<file path="src/rtl/uart_tx_buffer.sv">
// uart_tx_buffer: byte FIFO feeding a UART transmitter through a
// start-strobe / ready handshake.
// Optional status outputs (count, overflow) are built when the macro
// UART_TXBUF_STATUS_EN is defined; the default build omits them.
module uart_tx_buffer #(
    parameter int  DEPTH = 16,
    localparam int AW    = $clog2(DEPTH)
) (
    input  logic        clk,
    input  logic        rst,
    input  logic [7:0]  wr_data,
    input  logic        wr_valid,
    output logic        wr_ready,
    output logic [7:0]  tx_data,
    output logic        tx_start,
    input  logic        tx_ready
`ifdef UART_TXBUF_STATUS_EN
    ,
    output logic [AW:0] count,
    output logic        overflow
`endif
);

    typedef enum logic [1:0] {
        IDLE  = 2'd0,
        START = 2'd1,
        BUSY  = 2'd2
    } state_t;

    localparam logic [AW:0] PTR_ONE = {{AW{1'b0}}, 1'b1};

    logic [7:0]  mem_q [DEPTH];
    logic [AW:0] wr_ptr_q, wr_ptr_d;
    logic [AW:0] rd_ptr_q, rd_ptr_d;
    state_t      state_q, state_d;
    logic [7:0]  tx_data_q, tx_data_d;
    logic        tx_start_q, tx_start_d;
    logic        empty, full, push;

    // Occupancy flags come from registered pointers only, so wr_ready never
    // depends on a same-cycle pop.
    always_comb begin
        empty = (wr_ptr_q == rd_ptr_q);
        full  = (wr_ptr_q[AW] != rd_ptr_q[AW]) &&
                (wr_ptr_q[AW-1:0] == rd_ptr_q[AW-1:0]);
        push  = wr_valid && !full;
    end

    assign wr_ready = !full;
    assign tx_data  = tx_data_q;
    assign tx_start = tx_start_q;

    // Write pointer advances on every accepted byte.
    always_comb begin
        wr_ptr_d = wr_ptr_q;
        if (push) wr_ptr_d = wr_ptr_q + PTR_ONE;
    end

    // Handshake FSM: pop on ready in IDLE, strobe for one cycle in START,
    // then wait in BUSY until the transmitter drops ready so a lingering
    // ready from the previous frame cannot trigger a second pop.
    always_comb begin
        state_d    = state_q;
        rd_ptr_d   = rd_ptr_q;
        tx_data_d  = tx_data_q;
        tx_start_d = 1'b0;
        case (state_q)
            IDLE: begin
                if (tx_ready && !empty) begin
                    state_d    = START;
                    rd_ptr_d   = rd_ptr_q + PTR_ONE;
                    tx_data_d  = mem_q[rd_ptr_q[AW-1:0]];
                    tx_start_d = 1'b1;
                end
            end
            START:   state_d = BUSY;
            BUSY:    if (!tx_ready) state_d = IDLE;
            default: state_d = IDLE;
        endcase
    end

    // Storage is deliberately left out of reset; pointers define validity.
    always_ff @(posedge clk) begin
        if (push && !rst) mem_q[wr_ptr_q[AW-1:0]] <= wr_data;
    end

    // Control registers; reset wins over every other input.
    always_ff @(posedge clk) begin
        if (rst) begin
            wr_ptr_q   <= '0;
            rd_ptr_q   <= '0;
            state_q    <= IDLE;
            tx_data_q  <= 8'h00;
            tx_start_q <= 1'b0;
        end else begin
            wr_ptr_q   <= wr_ptr_d;
            rd_ptr_q   <= rd_ptr_d;
            state_q    <= state_d;
            tx_data_q  <= tx_data_d;
            tx_start_q <= tx_start_d;
        end
    end

`ifdef UART_TXBUF_STATUS_EN
    logic overflow_q, overflow_d;

    assign count    = wr_ptr_q - rd_ptr_q;
    assign overflow = overflow_q;

    // Sticky flag for any write attempted while the FIFO was full.
    always_comb begin
        overflow_d = overflow_q || (wr_valid && full);
    end

    // Overflow register, cleared only by reset.
    always_ff @(posedge clk) begin
        if (rst) overflow_q <= 1'b0;
        else     overflow_q <= overflow_d;
    end
`endif

endmodule

</file>
<file path="config.mk">
export PLATFORM = asap7
export DESIGN_NAME = uart_tx_buffer
export DESIGN_NICKNAME = d
export VERILOG_FILES = /design/src/rtl/uart_tx_buffer.sv
export SDC_FILE = /design/constraint.sdc
export NUM_CORES = 1
export LEC_CHECK = 0
export ABC_AREA = 1
export BUFFER_PORTS_ARGS = -buffer_cell BUFx4_ASAP7_75t_R
export CAP_MARGIN = 20
export CORE_MARGIN = 1
export CORE_UTILIZATION = 58
export CORNER = TC
export DETAILED_ROUTE_END_ITERATION = 10
export HOLD_SLACK_MARGIN = 2.0
export PLACE_DENSITY_LB_ADDON = 0.3
export SLEW_MARGIN = 40
export SYNTH_ARGS = -nofsm -noshare
export SYNTH_HDL_FRONTEND = slang
export SYNTH_SLANG_ARGS = --single-unit
export TNS_END_PERCENT = 20
</file>
<file path="constraint.sdc">
# times in ps, capacitances in fF
create_clock -name clk -period 532 [get_ports clk]
set_input_delay 79.8 -clock clk [delete_from_list [all_inputs] [get_ports clk]]
set_output_delay 79.8 -clock clk [all_outputs]
set_load 1 [all_outputs]
</file>
# [Word level (Yosys, flattened, before mapping)]
# Memories as Yosys holds them, arrays and structs flattened. A register that Yosys moved wholly into a read port is not among the register bits.
# Index checks and enable logic that the tools add are counted.
[op_classes] n_addsub=2 eq_ne=7 n_mux=6 bitwise=1 n_reduce_logical=11
[op_table] operator="$add A5 B1 Y5 const B" n=2
[op_table] operator="$pmux W2 S3" n=1
[op_table] operator="$eq A5 B5 Y1" n=1
[op_table] operator="$eq A4 B4 Y1" n=1
[op_table] operator="$logic_and A1 B1 Y1" n=4
[op_table] operator="$mux W2" n=2
[op_table] operator="$ne A2 B2 Y1 const B" n=2
[op_table] operator="$reduce_and A2 Y1" n=2
[op_table] operator="$logic_not A1 Y1" n=3
[op_table] operator="$mux W1" n=3
[op_table] operator="$eq A2 B1 Y1 const B" n=1
[op_table] operator="$eq A2 B2 Y1 const B" n=1
[op_table] operator="$logic_not A2 Y1" n=1
[op_table] operator="$reduce_or A2 Y1" n=1
[op_table] operator="$ne A1 B1 Y1" n=1
[op_table] operator="$not A1 Y1" n=1
[word_totals] ff_bits=13 mem_bits_rw=128 input_bits=12 out_inout_bits=10 word_cells=32 n_memories=1
[memory_table] name="mem_q" words=16 word_bits=8 read_ports=1 rd_ports_with_merged_regs=1 write_ports=1 line_no="32" source="logic [7:0] mem_q [DEPTH];"

# [Depth between registers and ports, before layout]
# Gate-level depths: netlist of the first run.
[logic_depth] word_depth=7 mapped_depth=10

# [Worst setup path before layout of the first run]
# Ideal clock, no wire load.
[synth_timing] path_kind="reg2reg" from="register wr_ptr_q[1]" to="memory mem_q[10][2]" setup_ps=20.7 t_arrival_ps=275.5 required_time_ps=511.3 setup_slack_ps=235.8 path_stages_with_launch=11 path_buffers=3 period_less_slack_ps=296.2 cell_sequence="DFFHQNx1 BUFx4f XNOR2x1 NAND2x1 NOR2x1 AOI21x1 NAND2x2 BUFx6f BUFx4f OAI21x1 NAND2x2"
[synth_via] elab_chain_len=7
[synth_lines] element="start: declaration" line_no="33" source="logic [AW:0] wr_ptr_q, wr_ptr_d;"
[synth_lines] element="start signal: assignment" line_no="96" source="wr_ptr_q <= wr_ptr_d;"
[synth_lines] element="$eq A4 B4 Y1" line_no="45" source="(wr_ptr_q[AW-1:0] == rd_ptr_q[AW-1:0]);"
[synth_lines] element="$logic_and A1 B1 Y1" line_no="44" source="full = (wr_ptr_q[AW] != rd_ptr_q[AW]) &&"
[synth_lines] element="$logic_not A1 Y1" line_no="46" source="push = wr_valid && !full;"
[synth_lines] element="$logic_and A1 B1 Y1" line_no="46"
[synth_lines] element="$logic_and A1 B1 Y1" line_no="84" source="if (push && !rst) mem_q[wr_ptr_q[AW-1:0]] <= wr_data;"
[synth_lines] element="$mux W1" line_no="84"
[synth_lines] element="$mux W1 (not written as such)" line_no="84"
[synth_lines] element="end: declaration" line_no="32"
# Several ways; a longest one is shown, not always the timed one.

# [Worst setup path after layout of the first run]
[layout_timing] from="register rd_ptr_q[2]" to="memory mem_q[9][0]"
[layout_via] elab_chain_len=7
[layout_lines] element="start: declaration" line_no="34" source="logic [AW:0] rd_ptr_q, rd_ptr_d;"
[layout_lines] element="start signal: assignment" line_no="97" source="rd_ptr_q <= rd_ptr_d;"
[layout_lines] element="$eq A4 B4 Y1" line_no="45"
[layout_lines] element="$logic_and A1 B1 Y1" line_no="44"
[layout_lines] element="$logic_not A1 Y1" line_no="46"
[layout_lines] element="$logic_and A1 B1 Y1" line_no="46"
[layout_lines] element="$logic_and A1 B1 Y1" line_no="84"
[layout_lines] element="$mux W1" line_no="84"
[layout_lines] element="$mux W1 (not written as such)" line_no="84"
# No other way between the ends.

==> run_results.csv, run 1 <==
group,metric,value,unit
sta,fmax,2.27,GHz
grt,grt_pass1_vias,7820,
die,die_h,17.7,µm
clock_network,htree_num_levels,4,
routing,drt_iter0_markers,95,
sta,fin_crit_sh,82.7,%
grt,grt_usage,10.3,%
die,placementRows,57,
flow_run,max_cap_viol_count,0,
worst_setup_path,crit_chain,"XNOR2x1 > NAND2x1 > NOR2x1 > AOI21x1 > NAND2x2 > BUFx24 > OAI21x1 > NAND2x2",
synth,synth_cells,1065,
synth,ys.flop_type,"DFFHQNx1",
outcome,status,"completed",
synth,netlist.area_leader.share,30.5,%
worst_setup_path,cp.arrival,508,ps
synth,synth_area_leader_cell,"DFFHQNx1",
min_path,hold_path.class,"in2reg",
sta,period_minus_slack,440,ps
clock_network,cts_setup_buffers,0,
sta,setup_violations,0,
die,io_pins,22,
routing,first_pass_iters,3,
worst_setup_path,crit_top_cell,"NAND2x2",
pwr,comb_power_share,21.9,%
sta,finalHoldViolCount,0,
clock_network,cts.repair.resized,0,
synth,synth_area,142,µm²
clock_network,hold_buffers,0,
place,gp_congestion,0.566,
pwr,switching_power,284,µW
layout,fin_util,60.7,%
layout,fin_cells,1167,
pwr,p_seq_share,43.1,%
worst_setup_path,slowest_delay,101,ps
grt,m2_usage,24.8,%
synth,yosys-top-cells-area,"DFFHQNx1, OAI21x1, NAND3x1",
die,core_region_area,240,µm²
sta,skew,6.27,ps
grt,grt_use_m3,20.7,%
sta,worst-slew-pin-transition,190,ps
worst_setup_path,start_kind,"register",
grt,grtUsagem4,2.71,%
synth,ys_ff_latch,149,
grt,top_usage_layer,"M2",
clock_network,root_buffer,"BUFx4",
layout,syn_to_final_growth,2.26,%
worst_setup_path,slowest_stage,"DFFHQNx1",
worst_setup_path,path_class,"reg2reg",
place,dp.cells,1137,
worst_setup_path,cp_data_required_time,600,ps
grt,grt_max_degree,65,
clock_network,cts_made_buffers,17,
routing,vias,8452,
synth,yosys_warnings,1,
die,dieArea,312,µm²
place,numPortBuffers,21,
synth,synth.cells.most_frequent,"INVx1, OAI21x1, DFFHQNx1",
pwr,power.density,6310,nW/µm²
sta,grt_setup_unrepaired,"false",
routing,drc,0,
sta,slew_viol_final,0,
synth,ys_seq_area_share,30.5,%
synth,synth_area_per_cell,0.134,µm²
routing,routedWlPerCell,2.22,µm
pwr,swShare,30.9,%
layout,drive_gt1_share,15.8,%
pwr,p_leak,0.123,µW
routing,routed_wl,2.59,mm
clock_network,path_clk_slew,16,ps
routing,viasPerCell,7.24,
clock_network,cts_buffer_depth,2,
pwr,pwr-share-clk,35.0,%
synth,synthArstFlopShare,0,%
pwr,peakVddDrop,2.72,mV
grt,grt_pass1_wl,4.13,mm
clock_network,cts_sinks,149,
sta,setup_tns,0,ps
layout,antenna_cells,0,
sta,slew-limit-headroom,40.8,%
die,die_x,17.7,µm
pwr,p_int,635,µW
worst_setup_path,end_kind,"register",
synth,syn_nets,1077,
routing,ant_nets,0,
synth,synth_most_common_cell,"INVx1",
worst_setup_path,path_max_fanout,64,
synth,synth_cell_type_count,30,
die,initial_core_util,59.3,%
place,dp_hpwl,1.75,mm
grt,grt-ovfl-total,0,
pwr,power,919,µW
clock_network,cts_tree,"done",
clock_network,clock_latency,85,ps
layout,fin_nets,1054,
kinds of logic (layout without fill, tap and decap cells):
group                     after synthesis  in the layout  synth area share (%)
AOI/OAI and AO/OA                     290            290                  23.4
xor gates and xnor gates               13             13                  1.50
buffers and inverters                 258            246                  12.5
DFF                                   149            149                  30.5
and+or+nand+nor                       355            355                  32.1
layout make-up:
type                    instances  area, µm²
fillers                      1264       94.5
multi-input cells             658       81.2
flip-flops and latches        149       43.5
inverters                     173       7.57
repair buffers                 43       4.83
clock buffers                  20       4.45
well taps                     114       3.32
clock inverters                10      0.816
cells in the final DEF (no fill, tap or decap), drive strengths merged:
| cell type | count |
|---|---|
| NOR2 | 46 |
| NAND3 | 129 |
| NAND2 | 142 |
| OAI22 | 6 |
| XNOR2 | 5 |
| AOI22 | 2 |
| AO21 | 45 |
| AND3 | 11 |
| AOI21 | 44 |
| XOR2 | 8 |
| INV | 183 |
| AND2 | 22 |
| DFFHQN | 149 |
| AOI211 | 13 |
| BUF | 63 |
| AOI221 | 1 |
| OA211 | 1 |
| NOR3 | 4 |
| OR3 | 1 |
| OAI21 | 165 |
| OA21 | 13 |
worst max-delay path, delay by kind of cell (launching register included):
family,cells,cell delay (ps)
AOI/OAI and AO/OA,2,63
xor gates and xnor gates,1,41
buffers and inverters,1,47
DFF,1,101
and+or+nand+nor,4,111
stage by stage:
stage          area [µm²]  hold slack [ps]  worst slack, ps
2_1_floorplan         142             60.1              236
3_3_place_gp          140             61.2              130
3_5_place_dp          140             61.3              132
4_1_cts               146             14.4              127
5_1_grt               146             11.8              102
6_report              146             16.5             92.1
state kept, by name, summed over array words and instances (netlist names):
name and count:
tx_data 8, tx_start 1, rd_ptr_q 5, wr_ptr_q 5
state_q 2, mem_q 128
power groups by stage:
| stage | Sequential (µW) | Clock, µW | Combinational [µW] |
|---|---|---|---|
| floorplan | 405 | 0 | 185 |
| global placement | 408 | 0 | 200 |
| detailed placement | 408 | 0 | 201 |
| CTS | 397 | 324 | 202 |
| global route | 398 | 334 | 211 |
| finish | 397 | 322 | 201 |
final timing paths:
check	startpoint	endpoint	slack, ps	cells after the start
hold reg to reg	mem_q[2][5]$_DFFE_PP_	mem_q[2][5]$_DFFE_PP_	61	3
setup reg to reg	rd_ptr_q[2]$_SDFFE_PP0P_	mem_q[9][0]$_DFFE_PP_	92	8
hold / removal	rst	wr_ptr_q[3]$_SDFFE_PP0P_	16	2
setup / recovery	rd_ptr_q[2]$_SDFFE_PP0P_	mem_q[9][0]$_DFFE_PP_	92	8
per-layer routing:
| metal | wire, µm | vias up |
|---|---|---|
| M6 | 0 | 0 |
| M1 | - | 3327 |
| M3 | 1330 | 362 |
| M5 | 36 | 0 |
| M2 | 981 | 4722 |
| M4 | 243 | 41 |
| M7 | 0 | - |
Power figures use the tool's default switching activity.
==> inputs of run 2 (changes only) <==
==> constraint.sdc (replaced) <==
# times in ps, capacitances in fF
create_clock -name clk -period 435 [get_ports clk]
set_input_delay 65.25 -clock clk [delete_from_list [all_inputs] [get_ports clk]]
set_output_delay 65.25 -clock clk [all_outputs]
set_load 1 [all_outputs]
==> run 2 against run 1 <==
Worst setup slack worse by 69 ps. Cell area up 3.5%. Global-route usage increased by 0.26 points. Critical path type unchanged. Largest cell class unchanged. Highest routed layer unchanged.
==> run_results.csv, run 2 (synthesis results as in run 1) <==
group,metric,value,unit
outcome,status,"completed",
pwr,peakVddDrop,6.45,mV
sta,worst_slack,22.7,ps
layout,final_common_cell,"INVx1",
worst_setup_path,end_kind,"register",
routing,ant_nets,0,
die,core_region_area,240,µm²
sta,finalHoldViolCount,0,
grt,grt_pass1_wl,4.22,mm
die,die_h,17.7,µm
worst_setup_path,cp_data_required_time,514,ps
clock_network,clock_latency,87,ps
layout,layout_common_cells,"INVx1, OAI21x1, DFFHQNx1, NAND2x1, NAND3x1",
die,placementRows,57,
clock_network,cts_tree,"done",
place,dp_slack,77.4,ps
layout,antenna_cells,0,
min_path,hold_path.class,"in2reg",
sta,setup_violations,0,
sta,grt_setup_unrepaired,"false",
flow_run,max_cap_viol_count,0,
layout,fin_util,62.8,%
die,die_x,17.7,µm
worst_setup_path,path_class,"reg2reg",
place,dp_hpwl,1.82,mm
sta,skew,6.15,ps
layout,syn_to_final_growth,5.80,%
worst_setup_path,slowest_delay,60,ps
layout,multi_input_area,81.2,µm²
clock_network,htree_num_levels,4,
routing,routed-wl-m3,1.36,mm
die,dieArea,312,µm²
layout,largest_reg_flops,128,
clock_network,cts_buffer_depth,2,
clock_network,root_buffer,"BUFx4",
sta,slew_viol_final,0,
routing,drt_iter0_markers,150,
layout,fillers,1205,
layout,regArea,43.5,µm²
clock_network,cts.repair.resized,0,
routing,wl_m2,1.04,mm
worst_setup_path,slowest_stage,"DFFHQNx1",
routing,vias,8717,
place,gp_congestion,0.559,
worst_setup_path,crit_chain,"BUFx3 > XNOR2x1 > NAND2x1 > NOR2x1 > AOI21x1 > NAND2x2 > BUFx24 > BUFx24 > OAI21x1 > NAND2x2",
worst_setup_path,path_max_fanout,71,
grt,grt_max_degree,73,
routing,viasPerCell,7.31,
worst_setup_path,cp.arrival,491,ps
grt,grt_pass1_vias,8021,
worst_setup_path,start_kind,"register",
die,io_pins,22,
routing,routedWlPerCell,2.21,µm
grt,grt_usage,10.6,%
routing,dr_wl_m4,204,µm
sta,timing.hold.ws,13.8,ps
layout,drive_gt1_share,17.7,%
sta,slew-limit-headroom,32.7,%
sta,setup_tns,0,ps
clock_network,cts_made_buffers,17,
sta,fmax,2.43,GHz
routing,first_pass_iters,4,
die,initial_core_util,59.3,%
routing,drc,0,
clock_network,cts_sinks,149,
sta,period_minus_slack,412,ps
clock_network,path_clk_slew,18,ps
pwr,power.density,8220,nW/µm²
layout,fin_nets,1077,
routing,routed_wl,2.64,mm
sta,worst-slew-pin-transition,215,ps
place,numPortBuffers,21,
grt,grt-ovfl-total,0,
pwr,p_leak,0.131,µW
sta,fin_crit_sh,94.8,%
[run 2: power by group]
group          leakage (µW)  internal, µW  switching [µW]  total (µW)
registers            0.0331           466            17.3         483
clock network        0.0106           322             181         503
logic                0.0874          90.5             163         254
[run 2: area by class of cell]
type                            count  area share, %
Multi-Input combinational cell    658           53.9
Sequential cell                   149           28.8
Inverter                          173           5.02
Timing Repair Buffer               66           4.99
Clock buffer                       26           4.24
Tap cell                          114           2.21
Clock inverter                      6          0.813
[run 2: worst paths after layout]
check	startpoint	to	slack (ps)	cells after the start
min reg2reg	mem_q[6][6]$_DFFE_PP_	mem_q[6][6]$_DFFE_PP_	62	3
max	rd_ptr_q[1]$_SDFFE_PP0P_	mem_q[9][2]$_DFFE_PP_	23	10
min	rst	wr_ptr_q[3]$_SDFFE_PP0P_	14	3
max reg2reg	rd_ptr_q[1]$_SDFFE_PP0P_	mem_q[9][2]$_DFFE_PP_	23	10
[run 2: through the flow]
stage | cells | power [µW] | cell area [µm²]
2_1_floorplan | 1065 | 721 | 142
3_3_place_gp | 1158 | 748 | 143
3_5_place_dp | 1158 | 750 | 143
4_1_cts | 1191 | 1240 | 150
5_1_grt | 1192 | 1270 | 151
6_report | 1192 | 1240 | 151
[run 2: timing repair]
action | 4_1_cts | 5_1_grt
hold buffers | 1 | 0
hold endpoints to repair | 1 | 0
setup buffers | 0 | 0
[run 2: metal layers]
metal,part of all wire [%],vias to the layer above,track usage [%]
M7,0,-,0
M6,0,0,0
M5,1.2,0,1.87
M4,7.7,38,2.07
M3,52,368,21.6
M2,40,4936,25.8
M1,-,3375,-
[run 2: critical path, delay by kind of cell (launching register included)]
family | cells | cell delay [ps]
buffers and inverters | 3 | 94
AND/OR/NAND/NOR | 4 | 70
AO/OA/AOI/OAI | 2 | 86
flip-flops | 1 | 60
XOR/XNOR | 1 | 26
==> inputs of run 3 (changes only) <==
--- a/config.mk
+++ b/config.mk
@@ -8,6 +8,7 @@
 export ABC_AREA = 1
 export BUFFER_PORTS_ARGS = -buffer_cell BUFx4_ASAP7_75t_R
 export CAP_MARGIN = 20
+export CORE_ASPECT_RATIO = 1.4
 export CORE_MARGIN = 1
 export CORE_UTILIZATION = 58
 export CORNER = TC
==> run 3 against run 2 <==
Clock power shrank 4.2%. Fmax grew 4.4%. Sequential cell count unchanged. Clock skew fell by 0.36 ps. Largest power group is now sequential cells.
==> run_results.csv, run 3 (synthesis results as in run 1) <==
group,metric,value,unit
die,die_x,15.2,µm
grt,grt-ovfl-total,0,
layout,fin_cells,1202,
die,io_pins,22,
clock_network,clock_latency,86,ps
worst_setup_path,path_max_fanout,48,
sta,slew-limit-headroom,34.1,%
pwr,switching_power,345,µW
pwr,p_seq_share,40.1,%
pwr,pwr-share-clk,39.8,%
sta,setup_tns,0,ps
grt,grt_pass1_wl,4.04,mm
die,dieArea,313,µm²
pwr,p_int,866,µW
worst_setup_path,cp.arrival,472,ps
grt,grt_pass1_vias,7809,
layout,syn_to_final_growth,4.25,%
outcome,status,"completed",
pwr,swShare,28.5,%
sta,timing.hold.ws,19.5,ps
routing,vias,8430,
clock_network,root_buffer,"BUFx4",
sta,fin_crit_sh,90.8,%
flow_run,max_cap_viol_count,0,
sta,finalHoldViolCount,0,
layout,antenna_cells,0,
routing,first_pass_iters,3,
sta,fmax,2.53,GHz
clock_network,cts.repair.resized,0,
routing,drt_iter0_markers,162,
sta,skew,5.78,ps
layout,drive_gt1_share,16.7,%
pwr,power.density,8150,nW/µm²
sta,grt_setup_unrepaired,"false",
die,placementRows,68,
layout,layout_common_cells,"INVx1, OAI21x1, DFFHQNx1, NAND2x1, NAND3x1",
layout,largest_reg_flops,128,
place,numPortBuffers,21,
sta,slew_viol_final,0,
worst_setup_path,start_kind,"register",
pwr,peakVddDrop,3.28,mV
clock_network,cts_sinks,149,
layout,final_common_cell,"INVx1",
place,gp_congestion,0.550,
die,die_h,20.5,µm
routing,routedWlPerCell,2.10,µm
routing,routed_wl,2.53,mm
layout,fin_util,61.4,%
grt,grt_usage,10.2,%
worst_setup_path,path_class,"reg2reg",
place,dp.cells,1169,
sta,worst-slew-pin-transition,211,ps
routing,drc,0,
routing,viasPerCell,7.01,
worst_setup_path,end_kind,"register",
clock_network,cts_buffer_depth,2,
sta,setup_violations,0,
layout,fin_nets,1065,
die,initial_core_util,58.9,%
routing,ant_nets,0,
grt,grt_max_degree,65,
sta,period_minus_slack,395,ps
die,core_region_area,242,µm²
clock_network,path_clk_slew,16,ps
pwr,comb_power_share,20.0,%
worst_setup_path,cp_data_required_time,512,ps
min_path,hold_path.class,"in2reg",
pwr,power,1210,µW
clock_network,htree_num_levels,4,
clock_network,cts_made_buffers,17,
pwr,p_leak,0.127,µW
place,dp_hpwl,1.74,mm
clock_network,cts_tree,"done",
-- run 3: critical path, stage by stage, from the launching register on --
cell	delay, ps
DFFHQNx1	66
BUFx3	38
XOR2x2	33
NOR2x1	13
NAND2x1	11
OAI21x1	41
NOR2x2	30
BUFx10	39
NAND3x1	44
NAND2x1	13
-- run 3: final timing paths --
| check | start | to | slack, ps | cells past startpoint |
|---|---|---|---|---|
| hold reg to reg | mem_q[3][5]$_DFFE_PP_ | mem_q[3][5]$_DFFE_PP_ | 62 | 3 |
| setup reg to reg | rd_ptr_q[2]$_SDFFE_PP0P_ | mem_q[4][4]$_DFFE_PP_ | 40 | 9 |
| hold / removal | rst | wr_ptr_q[3]$_SDFFE_PP0P_ | 19 | 3 |
| setup / recovery | rd_ptr_q[2]$_SDFFE_PP0P_ | mem_q[4][4]$_DFFE_PP_ | 40 | 9 |
-- run 3: timing repair --
| action | 4_1_cts | 5_1_grt |
|---|---|---|
| setup buffers | 0 | 0 |
| hold buffers | 1 | 0 |
| hold endpoints to repair | 1 | 0 |
-- run 3: power by group through the flow --
stage	clock network (µW)	logic [µW]	registers [µW]
after floorplan	0	226	495
after detailed placement	0	243	500
after CTS	486	244	486
final	482	243	486
after global placement	0	242	499
after global routing	497	256	487
-- run 3: metrics by stage --
stage	setup WS (ps)	cell area (µm²)
floorplan	139	142
finish	40.2	148
global placement	83.3	142
global route	45.5	148
CTS	72.9	148
detailed placement	84.1	142
-- run 3: routing by layer --
metal  wire, µm  share of wire, %  up-vias  GRT usage (%)
M1            -                 -     3355              -
M3         1340                53      320           21.3
M5           32               1.3        0           2.11
M6            0                 0        0              0
M7            0                 0        -              0
M2          980                39     4730           23.9
M4          173               6.8       25           2.01
-- run 3: cell type report --
class,count,area [µm²]
inverters,173,7.57
fillers,1286,93.4
multi-input cells,658,81.2
repair buffers,54,5.54
flip-flops and latches,149,43.4
well taps,136,3.97
clock buffers,27,6.36
clock inverters,5,0.394
